`config.mk`:
```
export PLATFORM = ihp-sg13g2
export DESIGN_NAME = axil_dma_csr_flat
export DESIGN_NICKNAME = d
export VERILOG_FILES = /design/src/rtl/axil_dma_csr_if.sv /design/src/rtl/axil_dma_csr.sv /design/src/flat_wrapper.sv
export SDC_FILE = /design/constraint.sdc
export NUM_CORES = 1
export LEC_CHECK = 0
export BUFFER_PORTS_ARGS = -buffer_cell sg13g2_buf_2
export CAP_MARGIN = 5
export CORE_ASPECT_RATIO = 1.4
export CORE_MARGIN = 22
export CORE_UTILIZATION = 40
export DETAILED_ROUTE_END_ITERATION = 12
export PLACE_DENSITY_LB_ADDON = 0.3
export SETUP_SLACK_MARGIN = 0.15
export SLEW_MARGIN = 10
export SYNTH_ARGS = -nofsm -noshare
export SYNTH_HDL_FRONTEND = slang
export SYNTH_SLANG_ARGS = --single-unit
```
`constraint.sdc`:
```
create_clock -name clk -period 7 [get_ports clk]
set_clock_uncertainty 0.15 [all_clocks]
set_input_delay 0.7 -clock clk [delete_from_list [all_inputs] [get_ports clk]]
set_output_delay 0.7 -clock clk [all_outputs]
set_load 0.02 [all_outputs]
```
`src/rtl/axil_dma_csr_if.sv`:
```
// rtl/axil_dma_csr_if.sv - AXI-Lite response types and the CSR bus interface
package axi_pkg;
    typedef logic [1:0] resp_t;
    localparam resp_t RESP_OKAY   = 2'b00;
    localparam resp_t RESP_SLVERR = 2'b10;
endpackage

interface axil_dma_csr_if #(
    parameter int ADDR_WIDTH = 8
) ();
    logic [ADDR_WIDTH-1:0] awaddr;
    logic                  awvalid;
    logic                  awready;
    logic [31:0]           wdata;
    logic [3:0]            wstrb;
    logic                  wvalid;
    logic                  wready;
    axi_pkg::resp_t        bresp;
    logic                  bvalid;
    logic                  bready;
    logic [ADDR_WIDTH-1:0] araddr;
    logic                  arvalid;
    logic                  arready;
    logic [31:0]           rdata;
    axi_pkg::resp_t        rresp;
    logic                  rvalid;
    logic                  rready;

    modport master (
        output awaddr, awvalid, wdata, wstrb, wvalid, bready, araddr, arvalid, rready,
        input  awready, wready, bresp, bvalid, arready, rdata, rresp, rvalid
    );

    modport slave (
        input  awaddr, awvalid, wdata, wstrb, wvalid, bready, araddr, arvalid, rready,
        output awready, wready, bresp, bvalid, arready, rdata, rresp, rvalid
    );
endinterface

```
`src/rtl/axil_dma_csr.sv`:
```
// rtl/axil_dma_csr.sv - AXI-Lite DMA control/status registers with start pulse and interrupt
module axil_dma_csr #(
    parameter int          ADDR_WIDTH = 8,
    parameter int          DATA_WIDTH = 32,
    parameter logic [31:0] VERSION    = 32'h0001_0000
) (
    input  logic               clk,
    input  logic               rst,
    axil_dma_csr_if.slave      s_axil,
    output logic               start_o,
    output logic [63:0]        src_addr_o,
    output logic [63:0]        dst_addr_o,
    output logic [31:0]        len_o,
    input  logic               busy_i,
    input  logic               done_i,
    output logic               irq_o
);
    import axi_pkg::*;

    logic                  r_aw_held, r_w_held;
    logic [ADDR_WIDTH-1:0] r_aw_addr;
    logic [31:0]           r_wdata;
    logic [3:0]            r_wstrb;
    logic                  r_bvalid, r_rvalid;
    resp_t                 r_bresp, r_rresp;
    logic [31:0]           r_rdata;
    logic                  r_irq_en, r_done, r_err, r_start, r_irq;
    logic [31:0]           r_src_lo, r_src_hi, r_dst_lo, r_dst_hi, r_len;

    logic                  w_aw_hs, w_w_hs, w_ar_hs, w_commit;
    logic [ADDR_WIDTH-1:0] w_wr_addr;
    logic [31:0]           w_wr_data;
    logic [3:0]            w_wr_strb;
    logic                  w_wr_mapped, w_rd_mapped;
    logic [2:0]            w_wr_idx, w_rd_idx;
    logic                  w_ctrl_wr, w_status_wr, w_start_req, w_done_clr, w_err_clr;
    logic [31:0]           w_rd_val;
    logic                  w_unused;

    assign s_axil.awready = ~r_aw_held & ~r_bvalid;
    assign s_axil.wready  = ~r_w_held & ~r_bvalid;
    assign s_axil.arready = ~r_rvalid;
    assign s_axil.bvalid  = r_bvalid;
    assign s_axil.bresp   = r_bresp;
    assign s_axil.rvalid  = r_rvalid;
    assign s_axil.rresp   = r_rresp;
    assign s_axil.rdata   = r_rdata;

    assign w_aw_hs = s_axil.awvalid & s_axil.awready;
    assign w_w_hs  = s_axil.wvalid & s_axil.wready;
    assign w_ar_hs = s_axil.arvalid & s_axil.arready;

    // A write commits as soon as both halves are present, whether captured earlier or arriving now
    assign w_commit  = (r_aw_held | w_aw_hs) & (r_w_held | w_w_hs);
    assign w_wr_addr = r_aw_held ? r_aw_addr : s_axil.awaddr;
    assign w_wr_data = r_w_held ? r_wdata : s_axil.wdata;
    assign w_wr_strb = r_w_held ? r_wstrb : s_axil.wstrb;

    assign w_wr_mapped = ~|w_wr_addr[ADDR_WIDTH-1:5];
    assign w_wr_idx    = w_wr_addr[4:2];
    assign w_rd_mapped = ~|s_axil.araddr[ADDR_WIDTH-1:5];
    assign w_rd_idx    = s_axil.araddr[4:2];

    assign w_ctrl_wr   = w_commit & w_wr_mapped & (w_wr_idx == 3'd0) & w_wr_strb[0];
    assign w_status_wr = w_commit & w_wr_mapped & (w_wr_idx == 3'd1) & w_wr_strb[0];
    assign w_start_req = w_ctrl_wr & w_wr_data[0];
    assign w_done_clr  = w_status_wr & w_wr_data[1];
    assign w_err_clr   = w_status_wr & w_wr_data[2];

    assign w_unused = &{1'b0, w_wr_addr[1:0], s_axil.araddr[1:0]};

    assign start_o    = r_start;
    assign irq_o      = r_irq;
    assign src_addr_o = {r_src_hi, r_src_lo};
    assign dst_addr_o = {r_dst_hi, r_dst_lo};
    assign len_o      = r_len;

    function automatic logic [31:0] merge_lanes(input logic [31:0] old_val,
                                                input logic [31:0] new_val,
                                                input logic [3:0]  strb);
        merge_lanes = old_val;
        for (int i = 0; i < DATA_WIDTH / 8; i++) begin
            if (strb[i]) merge_lanes[8*i +: 8] = new_val[8*i +: 8];
        end
    endfunction

    always_comb begin
        w_rd_val = '0;
        if (w_rd_mapped) begin
            case (w_rd_idx)
                3'd0:    w_rd_val = {30'b0, r_irq_en, 1'b0};
                3'd1:    w_rd_val = {29'b0, r_err, r_done, busy_i};
                3'd2:    w_rd_val = r_src_lo;
                3'd3:    w_rd_val = r_src_hi;
                3'd4:    w_rd_val = r_dst_lo;
                3'd5:    w_rd_val = r_dst_hi;
                3'd6:    w_rd_val = r_len;
                default: w_rd_val = VERSION;
            endcase
        end
    end

    always_ff @(posedge clk or posedge rst) begin
        if (rst) begin
            r_aw_held <= 1'b0;
            r_w_held  <= 1'b0;
            r_aw_addr <= '0;
            r_wdata   <= '0;
            r_wstrb   <= '0;
            r_bvalid  <= 1'b0;
            r_bresp   <= RESP_OKAY;
        end else begin
            if (w_commit) begin
                r_aw_held <= 1'b0;
                r_w_held  <= 1'b0;
                r_bvalid  <= 1'b1;
                r_bresp   <= w_wr_mapped ? RESP_OKAY : RESP_SLVERR;
            end else begin
                if (w_aw_hs) begin
                    r_aw_held <= 1'b1;
                    r_aw_addr <= s_axil.awaddr;
                end
                if (w_w_hs) begin
                    r_w_held <= 1'b1;
                    r_wdata  <= s_axil.wdata;
                    r_wstrb  <= s_axil.wstrb;
                end
                if (s_axil.bready) r_bvalid <= 1'b0;
            end
        end
    end

    always_ff @(posedge clk or posedge rst) begin
        if (rst) begin
            r_src_lo <= '0;
            r_src_hi <= '0;
            r_dst_lo <= '0;
            r_dst_hi <= '0;
            r_len    <= '0;
            r_irq_en <= 1'b0;
            r_done   <= 1'b0;
            r_err    <= 1'b0;
            r_start  <= 1'b0;
            r_irq    <= 1'b0;
        end else begin
            if (w_commit && w_wr_mapped) begin
                case (w_wr_idx)
                    3'd2:    r_src_lo <= merge_lanes(r_src_lo, w_wr_data, w_wr_strb);
                    3'd3:    r_src_hi <= merge_lanes(r_src_hi, w_wr_data, w_wr_strb);
                    3'd4:    r_dst_lo <= merge_lanes(r_dst_lo, w_wr_data, w_wr_strb);
                    3'd5:    r_dst_hi <= merge_lanes(r_dst_hi, w_wr_data, w_wr_strb);
                    3'd6:    r_len    <= merge_lanes(r_len, w_wr_data, w_wr_strb);
                    default: ;
                endcase
            end
            if (w_ctrl_wr) r_irq_en <= w_wr_data[1];
            // A start while the engine is busy is refused and flagged instead
            r_start <= w_start_req & ~busy_i;
            r_done  <= done_i | (r_done & ~w_done_clr);
            r_err   <= (w_start_req & busy_i) | (r_err & ~w_err_clr);
            r_irq   <= r_done & r_irq_en;
        end
    end

    always_ff @(posedge clk or posedge rst) begin
        if (rst) begin
            r_rvalid <= 1'b0;
            r_rdata  <= '0;
            r_rresp  <= RESP_OKAY;
        end else if (w_ar_hs) begin
            r_rvalid <= 1'b1;
            r_rdata  <= w_rd_val;
            r_rresp  <= w_rd_mapped ? RESP_OKAY : RESP_SLVERR;
        end else if (s_axil.rready) begin
            r_rvalid <= 1'b0;
        end
    end
endmodule

```
`src/flat_wrapper.sv`:
```
// flat-port wrapper written by rule: the top's interface ports become plain ports
module axil_dma_csr_flat import axi_pkg::*;
#(
    parameter int          ADDR_WIDTH = 8,
    parameter int          DATA_WIDTH = 32,
    parameter logic [31:0] VERSION    = 32'h0001_0000
)
  (clk, rst, start_o, src_addr_o, dst_addr_o, len_o, busy_i, done_i, irq_o, s_axil_awaddr, s_axil_awvalid, s_axil_wdata, s_axil_wstrb, s_axil_wvalid, s_axil_bready, s_axil_araddr, s_axil_arvalid, s_axil_rready, s_axil_awready, s_axil_wready, s_axil_bresp, s_axil_bvalid, s_axil_arready, s_axil_rdata, s_axil_rresp, s_axil_rvalid);
  axil_dma_csr_if #(.ADDR_WIDTH(ADDR_WIDTH)) s_axil_i ();
  input  logic clk;
  input  logic rst;
  output logic start_o;
  output logic [63:0] src_addr_o;
  output logic [63:0] dst_addr_o;
  output logic [31:0] len_o;
  input  logic busy_i;
  input  logic done_i;
  output logic irq_o;
  input wire logic [$bits(s_axil_i.awaddr)-1:0] s_axil_awaddr;
  input wire logic [$bits(s_axil_i.awvalid)-1:0] s_axil_awvalid;
  input wire logic [$bits(s_axil_i.wdata)-1:0] s_axil_wdata;
  input wire logic [$bits(s_axil_i.wstrb)-1:0] s_axil_wstrb;
  input wire logic [$bits(s_axil_i.wvalid)-1:0] s_axil_wvalid;
  input wire logic [$bits(s_axil_i.bready)-1:0] s_axil_bready;
  input wire logic [$bits(s_axil_i.araddr)-1:0] s_axil_araddr;
  input wire logic [$bits(s_axil_i.arvalid)-1:0] s_axil_arvalid;
  input wire logic [$bits(s_axil_i.rready)-1:0] s_axil_rready;
  output wire logic [$bits(s_axil_i.awready)-1:0] s_axil_awready;
  output wire logic [$bits(s_axil_i.wready)-1:0] s_axil_wready;
  output wire logic [$bits(s_axil_i.bresp)-1:0] s_axil_bresp;
  output wire logic [$bits(s_axil_i.bvalid)-1:0] s_axil_bvalid;
  output wire logic [$bits(s_axil_i.arready)-1:0] s_axil_arready;
  output wire logic [$bits(s_axil_i.rdata)-1:0] s_axil_rdata;
  output wire logic [$bits(s_axil_i.rresp)-1:0] s_axil_rresp;
  output wire logic [$bits(s_axil_i.rvalid)-1:0] s_axil_rvalid;
  assign s_axil_i.awaddr = s_axil_awaddr;
  assign s_axil_i.awvalid = s_axil_awvalid;
  assign s_axil_i.wdata = s_axil_wdata;
  assign s_axil_i.wstrb = s_axil_wstrb;
  assign s_axil_i.wvalid = s_axil_wvalid;
  assign s_axil_i.bready = s_axil_bready;
  assign s_axil_i.araddr = s_axil_araddr;
  assign s_axil_i.arvalid = s_axil_arvalid;
  assign s_axil_i.rready = s_axil_rready;
  assign s_axil_awready = s_axil_i.awready;
  assign s_axil_wready = s_axil_i.wready;
  assign s_axil_bresp = s_axil_i.bresp;
  assign s_axil_bvalid = s_axil_i.bvalid;
  assign s_axil_arready = s_axil_i.arready;
  assign s_axil_rdata = s_axil_i.rdata;
  assign s_axil_rresp = s_axil_i.rresp;
  assign s_axil_rvalid = s_axil_i.rvalid;
  axil_dma_csr #(.ADDR_WIDTH(ADDR_WIDTH), .DATA_WIDTH(DATA_WIDTH), .VERSION(VERSION)) u_core (.clk(clk), .rst(rst), .s_axil(s_axil_i), .start_o(start_o), .src_addr_o(src_addr_o), .dst_addr_o(dst_addr_o), .len_o(len_o), .busy_i(busy_i), .done_i(done_i), .irq_o(irq_o));
endmodule
```
==> results of run 1 <==
Yosys cell counts, drive strengths merged:
cell,instances,area share (%)
o21ai,23,1.0
nor2,11,0.39
nor3,1,0.045
nor2b,12,0.57
nand4,1,0.054
a221oi,33,2.4
and2,5,0.22
or2,4,0.18
nand3b,1,0.063
a21o,5,0.31
inv,23,0.63
nor4,2,0.21
tielo,1,0.036
nand3,17,0.76
a22oi,50,2.7
buf,77,4.2
a21oi,52,2.3
nand2,26,1.0
and4,1,0.072
mux2,257,23
dfrbpq,245,59
nand2b,8,0.39
or4,1,0.072
and3,2,0.13
registers in the layout, indices dropped and copies added, names as in the netlist, 4 cells and up:
signal	flops
u_core.r_dst_hi	32
u_core.r_src_hi	32
u_core.r_dst_lo	32
u_core.s_axil.rdata	32
u_core.r_wdata	32
u_core.len_o	32
u_core.r_src_lo	32
u_core.r_aw_addr	6
u_core.r_wstrb	4
tightest hold or removal path, cell delays in order (launching register included):
cell and delay (ns):
dfrbpq_1 0.17, nand2_1 0.03, o21ai_1 0.04
metrics by stage:
stage               power [mW]  utilization (%)  cell area (sq um)  worst slack [ns]
floorplan                3.305                -              20270             1.801
global placement         3.652            44.57              22420             4.184
detailed placement       3.669            44.57              22420             4.180
CTS                      4.841            47.93              24110             4.497
global route             4.991            47.93              24110             4.376
finish                   4.820            47.93              24110             4.538
logic make-up (layout without fill, tap and decap cells):
logic type	Yosys count	count (layout)	share of synthesized area, %
AO/OA/AOI/OAI	163	163	8.713
AND/OR/NAND/NOR	92	92	4.164
multiplexers	257	257	23.02
buffers and inverters	100	414	4.827
flip-flops	245	245	59.24
other	1	2	0.03582
power by group through the flow:
stage / Clock, mW / Combinational, mW / Sequential [mW]
3_3_place_gp: 0 / 0.990 / 2.66
3_5_place_dp: 0 / 1.00 / 2.67
6_report: 1.18 / 0.992 / 2.65
5_1_grt: 1.23 / 1.07 / 2.69
2_1_floorplan: 0 / 0.528 / 2.78
4_1_cts: 1.18 / 1.00 / 2.65
layer usage:
metal / vias to the layer above / part of all wire [%]
Metal5: - / 0
Metal4: 0 / 2.9
Metal3: 114 / 43
Metal2: 3748 / 54
Metal1: 3959 / -
area by class of cell:
type | count | area (sq um)
sequential | 245 | 12000
fill | 2821 | 26190
timing repair buffer | 349 | 2999
multi-input combinational | 512 | 7276
inverter | 23 | 127.0
tie | 2 | 14.52
clock buffer | 42 | 1687
worst max-delay path by stage:
| stage | cells past startpoint | endpoint | start | slack (ns) |
|---|---|---|---|---|
| after floorplan | 1 | u_core.irq_o | rst | 1.80 |
| after global placement | 9 | u_core.s_axil.rdata[9] | s_axil_araddr[4] | 4.18 |
| after detailed placement | 9 | u_core.s_axil.rdata[9] | s_axil_araddr[4] | 4.18 |
| after CTS | 9 | u_core.s_axil.rdata[9] | s_axil_araddr[4] | 4.50 |
| after global routing | 10 | u_core.s_axil.rdata[27] | s_axil_araddr[4] | 4.38 |
| final | 9 | u_core.s_axil.rdata[9] | s_axil_araddr[4] | 4.54 |
==> run metrics, run 1 <==
reg2reg setup slack between 4 and 5 ns; hold_ws approximately 0.13 ns; Tap Cells 0; Switching Fraction ~23%; commonest non-fill, non-tap cells in the layout 257 x buf_2, 256 x mux2_1, 245 x dfrbpq_1; Tightest Pin Transition 0.7772 ns; max-fanout violation count 0; first-pass GRT wire length between 70,000 and 80,000 um; CP arrival approximately 2.5 ns; Top delay family on crit path buffers and inverters; Metal4 Track Usage GR less than 1%; Final period util approximately a third; routed vias a little under 8,000; Die Height 310.3 um; most common cell after layout, fill and taps aside buf_2; worst-skew pair later-pin latency ~0.29 ns; normalized max-slew margin between 60 and 70%; hold depth 2; crit path buf inv count 5; total track usage between 8 and 9%; post-CTS setup buffers 0; number of global-route vias before repair 8,318; P&R area growth vs syn 18.96%; initial antenna violation count 0; worst path cell trace buf_2, buf_1, buf_1, nor2b_1, and2_1, buf_1, buf_1, a21oi_1, o21ai_1; Pwr Density 200.0 nW/um^2; Post-Route WL 48,840 um; mapped cell area 20,260 sq um; IO buf count around 260; CTS buffer count 40; share of layout cells above drive strength 1 around a quarter; hold_buf cts 0; slowest stage cell, crit path buf_1; outcome completed; grt ovf 0; largest stage delay on the critical path ~0.27 ns; Worst Path Required between 7 and 8 ns; busiest grt layer Metal2; die area a little over 70,000 sq um; Synth Register Bits ~250; Syn. warnings 1; Max-cap violations 0; CP startpoint kind primary input; WL Metal3 approximately 21,000 um; fin cells roughly 1,200; routability cong. 0.5356; DRC 0; routed length per instance around 42 um; clock power share 24.5%; Hold Path End u_core.s_axil.rdata[13]; nets@finish 1,234; leakage power total about 1800 nW; row count 70; # resized after CTS 0; Root Buffer buf_8; class of the worst hold path reg2reg; Tmin final roughly 2.5 ns; Top cell by count, worst path buf_1; First DRT Iteration DRCs between 300 and 400; Die X roughly 230 um; Metal3 Use GR 13.41%; final setup fails 0; antenna-violating nets left 0; Metal2 GRT Util about 22%; cells on worst reg2reg path 6; Slew Viols, Final 0; Reg power frac between 50% and 60%; Cell Int Power roughly 3.7 mW; core area 50,300 sq um; n_diodes 0; Hold Vio Cnt, Final 0; Post-Place Cells ~1,100; largest fanout on the critical path 8; clk buf depth 3; largest net degree at the start of global routing 9; TNS Setup 0 ns; RR Startpoint u_core.r_w_held; worst vdd ir roughly 2.3 mV; FF-to-FF End u_core.r_src_hi[25]; Sink Count approximately 250; synthesized area per cell between 20 and 25 sq um; H-tree depth 3; crit path kind in2reg; RSZ-0062 raised after global routing no; Worst setup EP type register; Hold Startpoint u_core.s_axil.rdata[13]; Post-Synthesis Cells roughly 860; Metal4 Routed Length 1423 um; Reg clk slew, reported paths approximately 0.03 ns; Yosys cell types 33; wl on Metal2 around 26,000 um; hpwl dp roughly 38,000 um; # IOs roughly 260; maximum clock frequency 0.4062 GHz; CTS tree done; register area share after synthesis around 59%; DR vias/cell 6.668; sw power between 1 and 1.5 mW; part of the power in combinational logic between 20% and 30%; drt pass-1 iters 4; initial core utilization between 40% and 50%
No activity file was read; power rests on OpenSTA's default activity.
==> inputs of run 2 (changes only) <==
--- a/config.mk
+++ b/config.mk
@@ -5,6 +5,7 @@
 export SDC_FILE = /design/constraint.sdc
 export NUM_CORES = 1
 export LEC_CHECK = 0
+export ABC_AREA = 1
 export BUFFER_PORTS_ARGS = -buffer_cell sg13g2_buf_2
 export CAP_MARGIN = 5
 export CORE_ASPECT_RATIO = 1.4
==> constraint.sdc (replaced) <==
create_clock -name clk -period 2.3 [get_ports clk]
set_clock_uncertainty 0.15 [all_clocks]
set_input_delay 0.23 -clock clk [delete_from_list [all_inputs] [get_ports clk]]
set_output_delay 0.23 -clock clk [all_outputs]
set_load 0.02 [all_outputs]
==> run 2 against run 1 <==
Net effect: combinational power rose to 2.9 times the previous value; sequential share of layout area fell by 3.0 points; largest power group unchanged; routed wire length rose by 13%; global-route usage rose by 1.0 points; via count rose by 32%; critical path depth rose by 2.
==> run metrics, run 2 <==
# IOs between 200 and 300; Die Height approximately 310 um; CTS buffer count 40; die area 74,090 sq um; Pwr Density between 500 and 600 nW/um^2; register area share after synthesis around 58%; Cell Int Power 10.61 mW; grt ovf 0; first-pass GRT wire length roughly 80,000 um; Tightest Pin Transition around 0.56 ns; Max-cap violations 0; number of global-route vias before repair about 11,000; part of the power in combinational logic around 20%; top post-synthesis cells by area dfrbpq_1 58%, nand2_1 14%, o21ai_1 9.6%; worst-skew pair later-pin latency 0.29 ns; maximum clock frequency just under 0.5 GHz; most frequent cells after synthesis 390 x nand2_1, 245 x dfrbpq_1, 220 x o21ai_1, 113 x inv_1, 86 x nand3_1; H-tree depth 3; crit path kind in2reg; cell taking the most area after synthesis dfrbpq_1; Hold Startpoint s_axil_wstrb[2]; drt pass-1 iters 5; initial core utilization just over 40%; routed vias just over 10,000; max-fanout violation count 0; outcome completed; clock power share approximately a quarter; Die X around 240 um; sw power ~3.6 mW; total track usage 9.733%; leakage power total around 1800 nW; clk buf depth 3; largest fanout on the critical path 8; Hold Vio Cnt, Final 0; First DRT Iteration DRCs 560; hpwl dp 44,850 um; CP startpoint kind primary input; DRC 0; fillers 3,047; Reg power frac approximately 54%; final setup fails 0; initial antenna violation count 0; worst setup path start s_axil_awaddr[6]; Sink Count approximately 250; Post-Route WL approximately 55,000 um; CTS tree done; worst setup path end u_core.len_o[12]; class of the worst hold path in2reg; DR vias/cell 6.101; synthesized area per cell about 16 sq um; P&R area growth vs syn 23.79%; Tap Cells 0; RSZ-0062 raised after global routing no; cells on worst reg2reg path 8; core area 51,530 sq um; row count slightly above 70; normalized max-slew margin slightly below 80%; nets@finish roughly 1,800; FF-to-FF End u_core.len_o[12]; top cell type's share of synthesized area just under 60%; Worst setup EP type register; Total Power 14.26 mW; Yosys cell types 30; top-count cell post-synth nand2_1; hold_ws between 0.02 and 0.03 ns; commonest non-fill, non-tap cells in the layout 390 x nand2_1, 265 x buf_2, 245 x dfrbpq_1; RR Startpoint u_core.r_aw_held; Syn. warnings 1; antenna-violating nets left 0; n_diodes 0; most common cell after layout, fill and taps aside nand2_1; Post-Synthesis Cells 1,283; CP arrival 2.06 ns; Worst Path Required between 2 and 2.5 ns; routability cong. 0.5523; worst vdd ir between 30 and 40 mV; Tmin final between 2 and 2.5 ns; share of layout cells above drive strength 1 ~20%; IO buf count 257; Reg clk slew, reported paths approximately 0.03 ns; Primary FF master, synth dfrbpq_1; TNS Setup 0 ns; Final period util approximately nine tenths; Slew Viols, Final 0; largest net degree at the start of global routing 9; Switching Fraction 25.55%; reg2reg setup slack 0.34 ns; routed length per instance 32.66 um; mapped cell area about 21,000 sq um; # resized after CTS 0; Synth Register Bits about 250; Root Buffer buf_8
==> run 2: cell types whose count changed in the layout (fill, tap and decap cells not counted), sizes merged, moves of 9 or more <==
cell | previous run | this run
nand2 | 26 | 406
a22oi | 50 | 41
a221oi | 33 | 0
inv | 23 | 116
buf | 391 | 448
a21oi | 52 | 7
o21ai | 23 | 220
dlygate4sd3 | 0 | 45
nand3 | 17 | 86
nor2b | 12 | 31
mux2 | 257 | 3
==> run 2: area by class of cell <==
type / instances / area, sq um / share of cell area [%]
sequential: 245 / 12000 / 46.77
clock buffer: 42 / 1687 / 6.575
multi-input combinational: 840 / 7109 / 27.70
tie: 2 / 14.52 / 0.05656
timing repair buffer: 451 / 4202 / 16.37
inverter: 116 / 649.6 / 2.531
==> run 2: layer usage <==
layer	up-vias	global-route usage (%)	wire length [um]
Metal1	5205	-	-
Metal2	4877	22.96	26900
Metal3	266	16.06	25990
Metal4	0	0.6422	2496
Metal5	-	0	0
==> run 2: cell families (layout without fill, tap and decap cells) <==
logic type | after synthesis | in the layout | share of synthesized area (%)
AND/OR/NAND/NOR | 568 | 568 | 21.83
AO/OA/AOI/OAI | 269 | 269 | 12.19
buffers and inverters | 197 | 609 | 7.789
multiplexers | 3 | 3 | 0.2626
other | 1 | 2 | 0.03501
flip-flops | 245 | 245 | 57.89
==> run 2: power by group through the flow <==
stage                     logic [mW]  clock network [mW]  registers, mW
final                           2.92                3.59           7.76
after global routing            3.22                3.75           7.85
after CTS                       2.94                3.61           7.76
after detailed placement        2.88                   0           7.81
after global placement          2.84                   0           7.78
after floorplan                 1.39                   0           8.06
==> run 2: worst min-delay path by stage <==
stage	to	slack, ns	cells after the start
floorplan	u_core.irq_o	0.11	2
global placement	u_core.r_wdata[5]	0.13	2
detailed placement	u_core.s_axil.rdata[5]	0.13	2
CTS	u_core.r_wdata[14]	0.007	3
global route	u_core.r_wdata[25]	0.01	2
finish	u_core.r_wstrb[2]	0.03	3
==> run 2: timing repair <==
item	in CTS	in global routing
endpoints found under the setup margin	0	7
hold endpoints to repair	45	1
setup buffers	0	3
hold buffers	44	1
==> run 2: worst max-delay path: stages <==
cell           delay (ns)
dlygate4sd3_1        0.37
buf_2                0.08
nor2_1               0.07
nand2_1              0.07
nand2_2              0.06
nand3_1              0.23
nor2_2               0.33
nand3_1              0.32
buf_1                0.20
nand2_1              0.05
nand2_1              0.05
==> run 2: stage by stage <==
stage	setup slack (ns)	instances	cell area, sq um	utilization, %
floorplan	0.6337	1284	20750	-
global placement	0.3856	1606	23180	44.99
detailed placement	0.3459	1606	23180	44.99
CTS	0.2971	1692	25590	49.65
global route	0.1511	1696	25660	49.81
finish	0.2608	1696	25660	49.81
